**config.mk**
```make
export PLATFORM = asap7
export DESIGN_NAME = pinpong_buf
export DESIGN_NICKNAME = d
export VERILOG_FILES = /design/src/rtl/pinpong_buf.sv
export SDC_FILE = /design/constraint.sdc
export NUM_CORES = 1
export LEC_CHECK = 0
export BUFFER_PORTS_ARGS = -buffer_cell BUFx2_ASAP7_75t_R
export CAP_MARGIN = 25
export CORE_MARGIN = 1
export CORE_UTILIZATION = 45
export CORNER = BC
export DETAILED_ROUTE_END_ITERATION = 8
export PLACE_DENSITY = 0.71
export SETUP_SLACK_MARGIN = 2.0
export SYNTH_ARGS = -nofsm -noshare
export SYNTH_HDL_FRONTEND = slang
export SYNTH_SLANG_ARGS = --single-unit
```
**constraint.sdc**
```tcl
# times in ps, capacitances in fF
create_clock -name clk -period 370 [get_ports clk]
set_input_delay 74 -clock clk [delete_from_list [all_inputs] [get_ports clk]]
set_output_delay 74 -clock clk [all_outputs]
set_load 2 [all_outputs]
```
**src/rtl/pinpong_buf.sv**
```systemverilog
`default_nettype none
// ============================================================================
// Module      : pinpong_buf
// Description : Two-bank ping-pong buffer. The writer fills one bank while the
//               reader drains the other; whole banks are handed over when a
//               bank is full or closed early by in_last. The reader sees the
//               length of the bank it is draining on out_len.
// Option      : PINPONG_ERR_EN - when defined, ovf/udf are sticky error flags
//               cleared only by rst; when undefined they are tied to 0.
// Ports       : clk, rst          - clock, synchronous active-high reset
//               in_flag/in_dat    - write strobe and data
//               in_last           - close current bank after this word
//               out_flag          - read strobe
//               out_dat           - registered read data
//               out_valid         - out_dat updated by an accepted read
//               out_last          - out_dat is the final word of its bank
//               out_len           - length of the bank being read, 0 if empty
//               empty / full      - reader has no bank / writer has no bank
//               ovf / udf         - rejected write / rejected read seen
// Revision    : 1.0 - initial release
// ============================================================================
module pinpong_buf #(
    parameter int WIDTH = 8,
    parameter int DEPTH = 3,
    localparam int LW   = $clog2(DEPTH + 1)
) (
    input  logic             clk,
    input  logic             rst,
    input  logic             in_flag,
    input  logic [WIDTH-1:0] in_dat,
    input  logic             in_last,
    input  logic             out_flag,
    output logic [WIDTH-1:0] out_dat,
    output logic             out_valid,
    output logic             out_last,
    output logic [LW-1:0]    out_len,
    output logic             empty,
    output logic             full,
    output logic             ovf,
    output logic             udf
);

    localparam int IW = $clog2(DEPTH);
    localparam int AW = $clog2(2 * DEPTH);
    localparam logic [IW-1:0] C_IDX_LAST = IW'(DEPTH - 1);
    localparam logic [AW-1:0] C_BANK1_BASE = AW'(DEPTH);

    // Storage: bank 0 occupies [0, DEPTH), bank 1 occupies [DEPTH, 2*DEPTH).
    logic [WIDTH-1:0] r_mem [0:2*DEPTH-1];

    logic             r_wr_bank;
    logic             r_rd_bank;
    logic [IW-1:0]    r_wr_idx;
    logic [IW-1:0]    r_rd_idx;
    logic [1:0]       r_ready;
    logic [LW-1:0]    r_len [0:1];
    logic [WIDTH-1:0] r_out_dat;
    logic             r_out_valid;
    logic             r_out_last;

    logic             w_full;
    logic             w_empty;
    logic             w_wr_acc;
    logic             w_rd_acc;
    logic             w_wr_close;
    logic             w_rd_last;
    logic [LW-1:0]    w_rd_len;
    logic [AW-1:0]    w_wr_addr;
    logic [AW-1:0]    w_rd_addr;

    assign w_full     = r_ready[r_wr_bank];
    assign w_empty    = ~r_ready[r_rd_bank];
    assign w_wr_acc   = in_flag & ~w_full;
    assign w_rd_acc   = out_flag & ~w_empty;
    assign w_wr_close = w_wr_acc & ((r_wr_idx == C_IDX_LAST) | in_last);
    assign w_rd_len   = r_len[r_rd_bank];
    // Last word of the bank when the next index would equal the bank length.
    assign w_rd_last  = ((LW'(r_rd_idx) + LW'(1)) == w_rd_len);
    assign w_wr_addr  = r_wr_bank ? (C_BANK1_BASE + AW'(r_wr_idx)) : AW'(r_wr_idx);
    assign w_rd_addr  = r_rd_bank ? (C_BANK1_BASE + AW'(r_rd_idx)) : AW'(r_rd_idx);

    // Memory is not reset; stale words are unreachable because the reader
    // only ever walks banks that were closed after reset.
    always_ff @(posedge clk) begin
        if (!rst && w_wr_acc) begin
            r_mem[w_wr_addr] <= in_dat;
        end
    end

    // Bank control. An accepted write targets a non-ready bank and an
    // accepted read targets a ready bank, so the two never touch the same
    // r_ready bit in one cycle.
    always_ff @(posedge clk) begin
        if (rst) begin
            r_wr_bank <= 1'b0;
            r_rd_bank <= 1'b0;
            r_wr_idx  <= '0;
            r_rd_idx  <= '0;
            r_ready   <= 2'b00;
            r_len[0]  <= '0;
            r_len[1]  <= '0;
        end else begin
            if (w_wr_acc) begin
                if (w_wr_close) begin
                    r_ready[r_wr_bank] <= 1'b1;
                    r_len[r_wr_bank]   <= LW'(r_wr_idx) + LW'(1);
                    r_wr_bank          <= ~r_wr_bank;
                    r_wr_idx           <= '0;
                end else begin
                    r_wr_idx <= r_wr_idx + IW'(1);
                end
            end
            if (w_rd_acc) begin
                if (w_rd_last) begin
                    r_ready[r_rd_bank] <= 1'b0;
                    r_rd_bank          <= ~r_rd_bank;
                    r_rd_idx           <= '0;
                end else begin
                    r_rd_idx <= r_rd_idx + IW'(1);
                end
            end
        end
    end

    // Read port: data holds unless a read is accepted.
    always_ff @(posedge clk) begin
        if (rst) begin
            r_out_dat   <= '0;
            r_out_valid <= 1'b0;
            r_out_last  <= 1'b0;
        end else if (w_rd_acc) begin
            r_out_dat   <= r_mem[w_rd_addr];
            r_out_valid <= 1'b1;
            r_out_last  <= w_rd_last;
        end else begin
            r_out_valid <= 1'b0;
            r_out_last  <= 1'b0;
        end
    end

`ifdef PINPONG_ERR_EN
    logic r_ovf;
    logic r_udf;

    always_ff @(posedge clk) begin
        if (rst) begin
            r_ovf <= 1'b0;
            r_udf <= 1'b0;
        end else begin
            if (in_flag && w_full) begin
                r_ovf <= 1'b1;
            end
            if (out_flag && w_empty) begin
                r_udf <= 1'b1;
            end
        end
    end

    assign ovf = r_ovf;
    assign udf = r_udf;
`else
    assign ovf = 1'b0;
    assign udf = 1'b0;
`endif

    assign out_dat   = r_out_dat;
    assign out_valid = r_out_valid;
    assign out_last  = r_out_last;
    assign out_len   = w_empty ? '0 : w_rd_len;
    assign empty     = w_empty;
    assign full      = w_full;

endmodule
`default_nettype wire

```
==> flow_metrics.py, run 1 <==
metrics = {
    "synthesis": {
        "syn_inst": 376,
        "avgSynthCellArea_um2": 0.131,
        "synth_flop_cell": "DFFHQNx1",
        "synthArstFlopShare_pct": 0,
        "synth_area_um2": 49.2,
        "synthAdderAreaFrac_pct": 0,
        "ys_ff_latch": 71,
        "seq_area_frac_synth_pct": 42.0,
        "synth_xor_area_share_pct": 1.63,
        "synth-simple-area-share_pct": 24.2,
        "synth_compound_area_share_pct": 23.9,
        "synth_comb_area_leader": "simple AND/OR/NAND/NOR gates",
        "synthDistinctLibCells": 33,
        "ys_warn_count": 1,
    },
    "timing": {
        "drv_slew": 0,
        "fin_hold_ws_ps": 40.2,
        "worstMarginPinSlew_ps": 167,
        "timing.fmax_mhz": 3560,
        "skew_ps": 4.15,
        "rsz0062_at_grt": "false",
        "finalSetupViolCount": 0,
        "post-route-min-period_ps": 281,
        "period_share_pct": 76.0,
        "hold_viol": 0,
        "setup_tns_ps": 0,
        "slew_headroom_pct": 47.8,
    },
    "placement": {
        "io_buffers": 26,
        "placed_cells": 452,
        "post_dp_cell_area_um2": 50.9,
        "globalplace.congestion": 0.540,
        "dp_hpwl_um": 585,
    },
    "power_and_ir_drop": {
        "sw_frac_of_total_pct": 27.2,
        "leakagePower_uw": 0.0335,
        "power_uw": 914,
        "combinationalPowerShare_pct": 24.0,
        "ir_drop_v": 0.00416,
        "intPower_uw": 666,
        "p_clk_share_pct": 25.6,
        "switchingPower_uw": 249,
        "power.density_mw_per_mm2": 17300,
        "seqPwrFrac_pct": 50.4,
    },
    "clock_tree": {
        "cts_hold_buf": 0,
        "cts_resized": 0,
        "post-cts-setup-buffers": 0,
        "numCtsBuffers": 9,
        "path_clk_slew_ps": 24,
        "clockBufferDepth": 2,
        "h-tree-depth": 3,
        "cts_tree": "built",
        "root_buffer": "BUFx2",
        "clock_latency_ps": 46,
        "numClockSinks": 71,
    },
    "floorplanning": {
        "die_h_um": 12.5,
        "coreArea_um2": 107,
        "start_util_pct": 46.0,
        "die_x_um": 12.5,
        "io_pins": 29,
        "die-area_um2": 155,
        "fp-row-count": 38,
    },
    "cells_and_area": {
        "regArea_um2": 20.7,
        "fin_nets": 400,
        "fin_cells": 468,
        "finalInstanceArea_um2": 52.9,
        "nFillCells": 568,
        "drive_above_1_share_pct": 34.4,
        "antenna_cells": 0,
        "syn2layout_area_growth_pct": 7.46,
        "multi_input_area_um2": 24.5,
    },
    "routing": {
        "top_layer_used": "M5",
        "route.m4.wl_um": 71,
        "ant_nets": 0,
        "vias": 3113,
        "wl_per_cell_um": 1.79,
        "m3_length_um": 375,
        "viasPerCell": 6.65,
        "first_pass_iters": 4,
        "drc": 0,
        "m2Wirelength_um": 362,
        "drt_iter0_drc": 94,
        "wl_um": 838,
    },
    "worst_setup_path": {
        "regToRegStartpoint": "r_wr_bank$_SDFFE_PP0P_",
        "crit_fanout": 14,
        "critPathLaunchType": "flip-flop",
        "worstSetupStartpoint": "r_rd_bank$_SDFFE_PP0P_",
        "cp_data_required_time_ps": 296,
        "end_kind": "output port",
        "crit_type": "reg2out",
        "cp.arrival_ps": 207,
    },
    "grt": {
        "grt_pass1_vias": 2909,
        "grt-ovfl-total": 0,
        "grt_pass1_wl_um": 1370,
        "grt.total_usage_pct": 6.98,
        "grt_max_degree": 22,
    },
    "hold_path": {
        "hold_class": "in2reg",
        "hp-start": "rst",
    },
    "flow_run": {
        "maxCapViolations": 0,
    },
    "status": {
        "status": "complete, no violations",
    },
}
-- cells in the final DEF (no fill, tap or decap), drive strengths merged, types with 4 or more instances in the layout --
master / Yosys / layout
NOR2: 18 / 18
OAI22: 7 / 7
BUF: 29 / 44
AO32: 8 / 8
OR3: 15 / 15
OA21: 50 / 50
OA211: 20 / 20
DFFHQN: 71 / 71
AND2: 7 / 7
INV: 29 / 29
AO21: 17 / 17
AND3: 6 / 6
AOI21: 4 / 4
NAND2: 77 / 77
-- kinds of logic after synthesis --
kind of cell           Yosys count
buffers and inverters           58
other                            1
flip-flops                      71
XOR/XNOR                         5
AND/OR/NAND/NOR                132
AO/OA/AOI/OAI                  109
-- flip-flops by register name, summed over array words and instances, names as in the netlist, named ones only --
register and cells:
r_len 4, r_wr_idx 2, out_dat 8, r_rd_bank 1, r_wr_bank 1, out_last 1, out_valid 1, r_ready 2
r_rd_idx 2, r_mem 48
-- path summary, 6_finish.rpt --
kind | cells after the start | slack [ps] | end
max | 6 | 89 | out_len[0]
min | 2 | 40 | r_wr_idx[1]$_SDFFE_PP0P_
max reg2reg | 7 | 109 | r_mem[4][7]$_DFFE_PP_
min reg2reg | 2 | 46 | r_mem[1][1]$_DFFE_PP_
-- metal layers --
layer | vias to the layer above | GRT usage (%)
M7 | - | 0
M3 | 158 | 12.8
M6 | 0 | 0
M4 | 27 | 1.62
M2 | 1648 | 17.1
M1 | 1280 | -
M5 | 0 | 2.87
-- power by group through the flow --
stage               clock network, uW  registers (uW)  logic (uW)
global placement                    0             473         217
detailed placement                  0             473         219
global route                      245             465         230
floorplan                           0             464         206
finish                            234             461         220
CTS                               236             461         220
-- final cells by class --
| class | count | area share, % |
|---|---|---|
| clock buffer | 16 | 3.80 |
| inverter | 29 | 2.51 |
| multi-input combinational | 246 | 46.3 |
| sequential | 71 | 39.1 |
| tap | 76 | 4.19 |
| tie | 2 | 0.165 |
| timing repair buffer | 28 | 3.91 |
-- synthesized netlist by cell type, types with 5 or more instances --
cell	instances	area share [%]
INVx1	27	2.4
OR3x1	11	2.0
OA21x2	50	10
AND3x1	6	1.1
OAI22x1	7	2.1
AO21x1	16	2.8
BUFx2	19	2.8
NOR2x1	18	3.2
NAND2x1	77	14
AND2x2	6	1.1
AO32x1	8	1.9
BUFx3	5	0.89
OA211x2	20	4.7
DFFHQNx1	71	42
-- worst max-delay path, stage by stage (launching register included) --
cell and delay (ps):
DFFHQNx1 48, BUFx3 27, INVx1 20, AOI21x1 22, INVx1 17, NOR2x1 10, BUFx2 16
-- per-stage QoR --
step / setup WS, ps / utilization (%)
6_report: 88.7 / 49.5
5_1_grt: 78.9 / 49.5
4_1_cts: 87.6 / 49.5
3_5_place_dp: 89.2 / 47.6
3_3_place_gp: 92.8 / 47.6
2_1_floorplan: 137 / -
Power figures use the tool's default switching activity.
==> run 2: changes to the inputs <==
==> constraint.sdc (replaced) <==
# times in ps, capacitances in fF
create_clock -name clk -period 280 [get_ports clk]
set_input_delay 56 -clock clk [delete_from_list [all_inputs] [get_ports clk]]
set_output_delay 56 -clock clk [all_outputs]
set_load 2 [all_outputs]
==> flow_metrics.py, run 2 (synthesis gave the netlist of run 1 again) <==
metrics = {
    "status": {
        "status": "complete, no violations",
    },
    "cells_and_area": {
        "layout_common_cells": "NAND2x1 (77), DFFHQNx1 (71), OA21x2 (50)",
        "finalInstanceArea_um2": 53.0,
        "final_common_cell": "NAND2x1",
        "nFillCells": 529,
        "fin_nets": 406,
        "fin_cells": 474,
        "regMostFlops": "r_mem",
        "antenna_cells": 0,
        "multi_input_area_um2": 24.5,
        "syn2layout_area_growth_pct": 7.73,
        "regArea_um2": 20.7,
        "drive_above_1_share_pct": 35.4,
        "largest_reg_flops": 48,
    },
    "clock_tree": {
        "cts_tree": "built",
        "numCtsBuffers": 9,
        "post-cts-setup-buffers": 0,
        "clockBufferDepth": 2,
        "path_clk_slew_ps": 25,
        "h-tree-depth": 3,
        "cts_resized": 0,
        "cts_hold_buf": 0,
        "numClockSinks": 71,
        "clock_latency_ps": 46,
        "root_buffer": "BUFx2",
    },
    "worst_setup_path": {
        "cp_data_required_time_ps": 224,
        "regToRegStartpoint": "r_wr_bank$_SDFFE_PP0P_",
        "cp.arrival_ps": 193,
        "end_kind": "output port",
        "critPathLaunchType": "flip-flop",
        "crit_type": "reg2out",
        "crit_fanout": 6,
        "worstSetupStartpoint": "r_rd_bank$_SDFFE_PP0P_",
    },
    "routing": {
        "wl_per_cell_um": 1.70,
        "first_pass_iters": 4,
        "drc": 0,
        "ant_nets": 0,
        "vias": 3115,
        "wl_um": 806,
        "drt_iter0_drc": 82,
        "viasPerCell": 6.57,
    },
    "floorplanning": {
        "coreArea_um2": 107,
        "io_pins": 29,
        "die_h_um": 12.5,
        "start_util_pct": 46.0,
        "die_x_um": 12.5,
        "fp-row-count": 38,
        "die-area_um2": 155,
    },
    "timing": {
        "worstMarginPinSlew_ps": 104,
        "drv_slew": 0,
        "post-route-min-period_ps": 249,
        "timing.fmax_mhz": 4020,
        "skew_ps": 3.77,
        "hold_viol": 0,
        "rsz0062_at_grt": "false",
        "period_share_pct": 88.9,
        "setup_tns_ps": 0,
        "finalSetupViolCount": 0,
        "setup_slack_ps": 31.2,
        "slew_headroom_pct": 67.5,
    },
    "flow_run": {
        "maxCapViolations": 0,
    },
    "placement": {
        "dp_hpwl_um": 589,
        "globalplace.congestion": 0.524,
        "dp_slack_ps": 37.1,
        "post_dp_cell_area_um2": 51.4,
        "io_buffers": 26,
        "placed_cells": 458,
    },
    "grt": {
        "grt_pass1_wl_um": 1330,
        "m3_usage_pct": 11.8,
        "grt_pass1_vias": 2848,
        "grt-ovfl-total": 0,
        "grt_max_degree": 25,
        "grt.total_usage_pct": 6.78,
        "use_m4_pct": 2.12,
        "busiest_layer": "M2",
        "gr-usage-m2_pct": 16.6,
    },
    "hold_path": {
        "hold_class": "in2reg",
        "hp-start": "out_flag",
    },
    "power_and_ir_drop": {
        "power.density_mw_per_mm2": 21800,
        "ir_drop_v": 0.00497,
        "leakagePower_uw": 0.0338,
    },
}
[run 2: cell count changes in the layout (fill, tap and decap cells not counted)]
cell and change:
INVx3 +1, BUFx4f +3, BUFx2 -2, BUFx24 -1, BUFx3 +6, BUFx12 -1
[run 2: layout make-up]
type                            count  area share, %
Timing Repair Buffer               34           4.89
Tap cell                           76           4.18
Clock inverter                      1          0.137
Inverter                           29           2.50
Sequential cell                    71           39.0
Tie cell                            2          0.165
Clock buffer                       15           2.91
Multi-Input combinational cell    246           46.2
[run 2: path summary, 6_finish.rpt]
path	to	slack, ps	cells past startpoint
worst max-delay path	out_len[1]	31	5
worst max register to register	r_mem[1][6]$_DFFE_PP_	36	7
worst min-delay path	out_valid$_SDFF_PP0_	21	2
worst min register to register	r_mem[4][2]$_DFFE_PP_	46	2
[run 2: worst max-delay path: stages (launching register included)]
cell      delay [ps]
DFFHQNx1          57
INVx1             23
AOI21x1           22
INVx1             17
NOR2x1            10
BUFx2             16
[run 2: power breakdown]
group | switching, uW | total, uW | internal (uW)
Clock | 134 | 257 | 123
Sequential | 80.9 | 609 | 528
Combinational | 115 | 292 | 177
[run 2: through the flow]
step                      hold slack (ps)  utilization (%)  power [uW]
after detailed placement             45.0             48.1         917
after global placement               45.1             48.1         914
after CTS                            18.9             49.6        1160
after floorplan                      43.9                -         886
final                                20.5             49.6        1160
after global routing                 16.7             49.6        1190
[run 2: routing by layer]
metal	routed length, um	up-vias
M1	-	1292
M2	366	1666
M3	349	130
M4	56	27
M5	33	0
M6	0	0
M7	0	-
==> run 3: changes to the inputs <==
--- a/config.mk
+++ b/config.mk
@@ -7,11 +7,13 @@
 export LEC_CHECK = 0
 export BUFFER_PORTS_ARGS = -buffer_cell BUFx2_ASAP7_75t_R
 export CAP_MARGIN = 25
+export CELL_PAD_IN_SITES_DETAIL_PLACEMENT = 2
+export CELL_PAD_IN_SITES_GLOBAL_PLACEMENT = 2
 export CORE_MARGIN = 1
-export CORE_UTILIZATION = 45
+export CORE_UTILIZATION = 40
 export CORNER = BC
 export DETAILED_ROUTE_END_ITERATION = 8
-export PLACE_DENSITY = 0.71
+export PLACE_DENSITY = 0.87
 export SETUP_SLACK_MARGIN = 2.0
 export SYNTH_ARGS = -nofsm -noshare
 export SYNTH_HDL_FRONTEND = slang
==> flow_metrics.py, run 3 (synthesis gave the netlist of run 1 again) <==
metrics = {
    "routing": {
        "wl_um": 963,
        "first_pass_iters": 3,
        "drt_iter0_drc": 59,
        "ant_nets": 0,
        "wl_per_cell_um": 2.01,
        "drc": 0,
        "vias": 3190,
        "viasPerCell": 6.67,
    },
    "clock_tree": {
        "cts_tree": "built",
        "clock_latency_ps": 47,
        "clockBufferDepth": 2,
        "post-cts-setup-buffers": 0,
        "cts_resized": 0,
        "path_clk_slew_ps": 18,
        "numCtsBuffers": 9,
        "cts_hold_buf": 0,
        "h-tree-depth": 3,
        "root_buffer": "BUFx4",
        "numClockSinks": 71,
    },
    "cells_and_area": {
        "final_common_cell": "NAND2x1",
        "layout_common_cells": "NAND2x1 (77), DFFHQNx1 (71), OA21x2 (50)",
        "largest_reg_flops": 48,
        "syn2layout_area_growth_pct": 9.71,
        "drive_above_1_share_pct": 35.4,
        "regMostFlops": "r_mem",
        "antenna_cells": 0,
        "fin_nets": 406,
    },
    "timing": {
        "slew_headroom_pct": 66.3,
        "rsz0062_at_grt": "false",
        "worstMarginPinSlew_ps": 108,
        "skew_ps": 2.69,
        "timing.fmax_mhz": 4060,
        "setup_tns_ps": 0,
        "period_share_pct": 88.0,
        "finalSetupViolCount": 0,
        "hold_viol": 0,
        "drv_slew": 0,
        "post-route-min-period_ps": 246,
    },
    "worst_setup_path": {
        "cp_data_required_time_ps": 224,
        "critPathLaunchType": "flip-flop",
        "end_kind": "output port",
        "crit_type": "reg2out",
        "cp.arrival_ps": 191,
        "crit_fanout": 6,
    },
    "flow_run": {
        "maxCapViolations": 0,
    },
    "power_and_ir_drop": {
        "leakagePower_uw": 0.0348,
        "ir_drop_v": 0.00640,
        "power_uw": 1280,
        "power.density_mw_per_mm2": 23700,
    },
    "placement": {
        "dp_hpwl_um": 715,
        "globalplace.congestion": 0.540,
        "io_buffers": 26,
    },
    "grt": {
        "grt-ovfl-total": 0,
        "grt.total_usage_pct": 7.44,
        "grt_pass1_wl_um": 1580,
        "grt_max_degree": 21,
        "grt_pass1_vias": 3153,
    },
    "floorplanning": {
        "io_pins": 29,
        "die-area_um2": 171,
        "die_h_um": 13.1,
        "die_x_um": 13.1,
        "fp-row-count": 40,
        "start_util_pct": 41.4,
        "coreArea_um2": 119,
    },
    "status": {
        "status": "complete, no violations",
    },
    "hold_path": {
        "hold_class": "in2reg",
    },
}
[run 3: area by class of cell]
class                   instances  area [um^2]
tie cells                       2       0.0875
inverters                      29         1.33
flip-flops and latches         71         20.7
multi-input cells             246         24.5
repair buffers                 34         2.60
well taps                      80         2.33
clock buffers                  14         2.33
fillers                       768         65.0
clock inverters                 2        0.146
[run 3: critical path: stages (launching register included)]
cell and delay (ps):
DFFHQNx1 54, INVx1 24, AOI21x1 18, INVx1 18, NOR2x1 11, BUFx2 16
[run 3: worst paths after layout]
check / startpoint / end / slack (ps) / depth (start not counted)
worst min-delay path: rst / r_wr_idx[0]$_SDFFE_PP0P_ / 21 / 2
worst max register to register: r_wr_bank$_SDFFE_PP0P_ / r_mem[0][6]$_DFFE_PP_ / 37 / 7
worst max-delay path: r_rd_bank$_SDFFE_PP0P_ / out_len[1] / 34 / 5
worst min register to register: r_mem[1][5]$_DFFE_PP_ / r_mem[1][5]$_DFFE_PP_ / 46 / 2
[run 3: where the power goes]
part,internal (uW),switching [uW]
logic,177,118
registers,529,83.8
clock network,227,146
[run 3: layer usage]
metal	routed length (um)	track usage, %
M7	0	0
M6	0	0
M5	33	3.18
M4	61	1.87
M3	450	14.4
M2	417	17.1
[run 3: per-stage QoR]
step                instances  cell area, um^2  hold WS [ps]  setup slack (ps)  util (%)
finish                    478             54.0          20.6              33.5      45.4
floorplan                 377             49.3          43.9              61.4         -
global placement          462             51.5          45.1              39.1      43.3
CTS                       478             54.0          19.9              30.0      45.4
global route              478             54.0          18.6              20.9      45.4
detailed placement        462             51.5          45.4              34.6      43.3
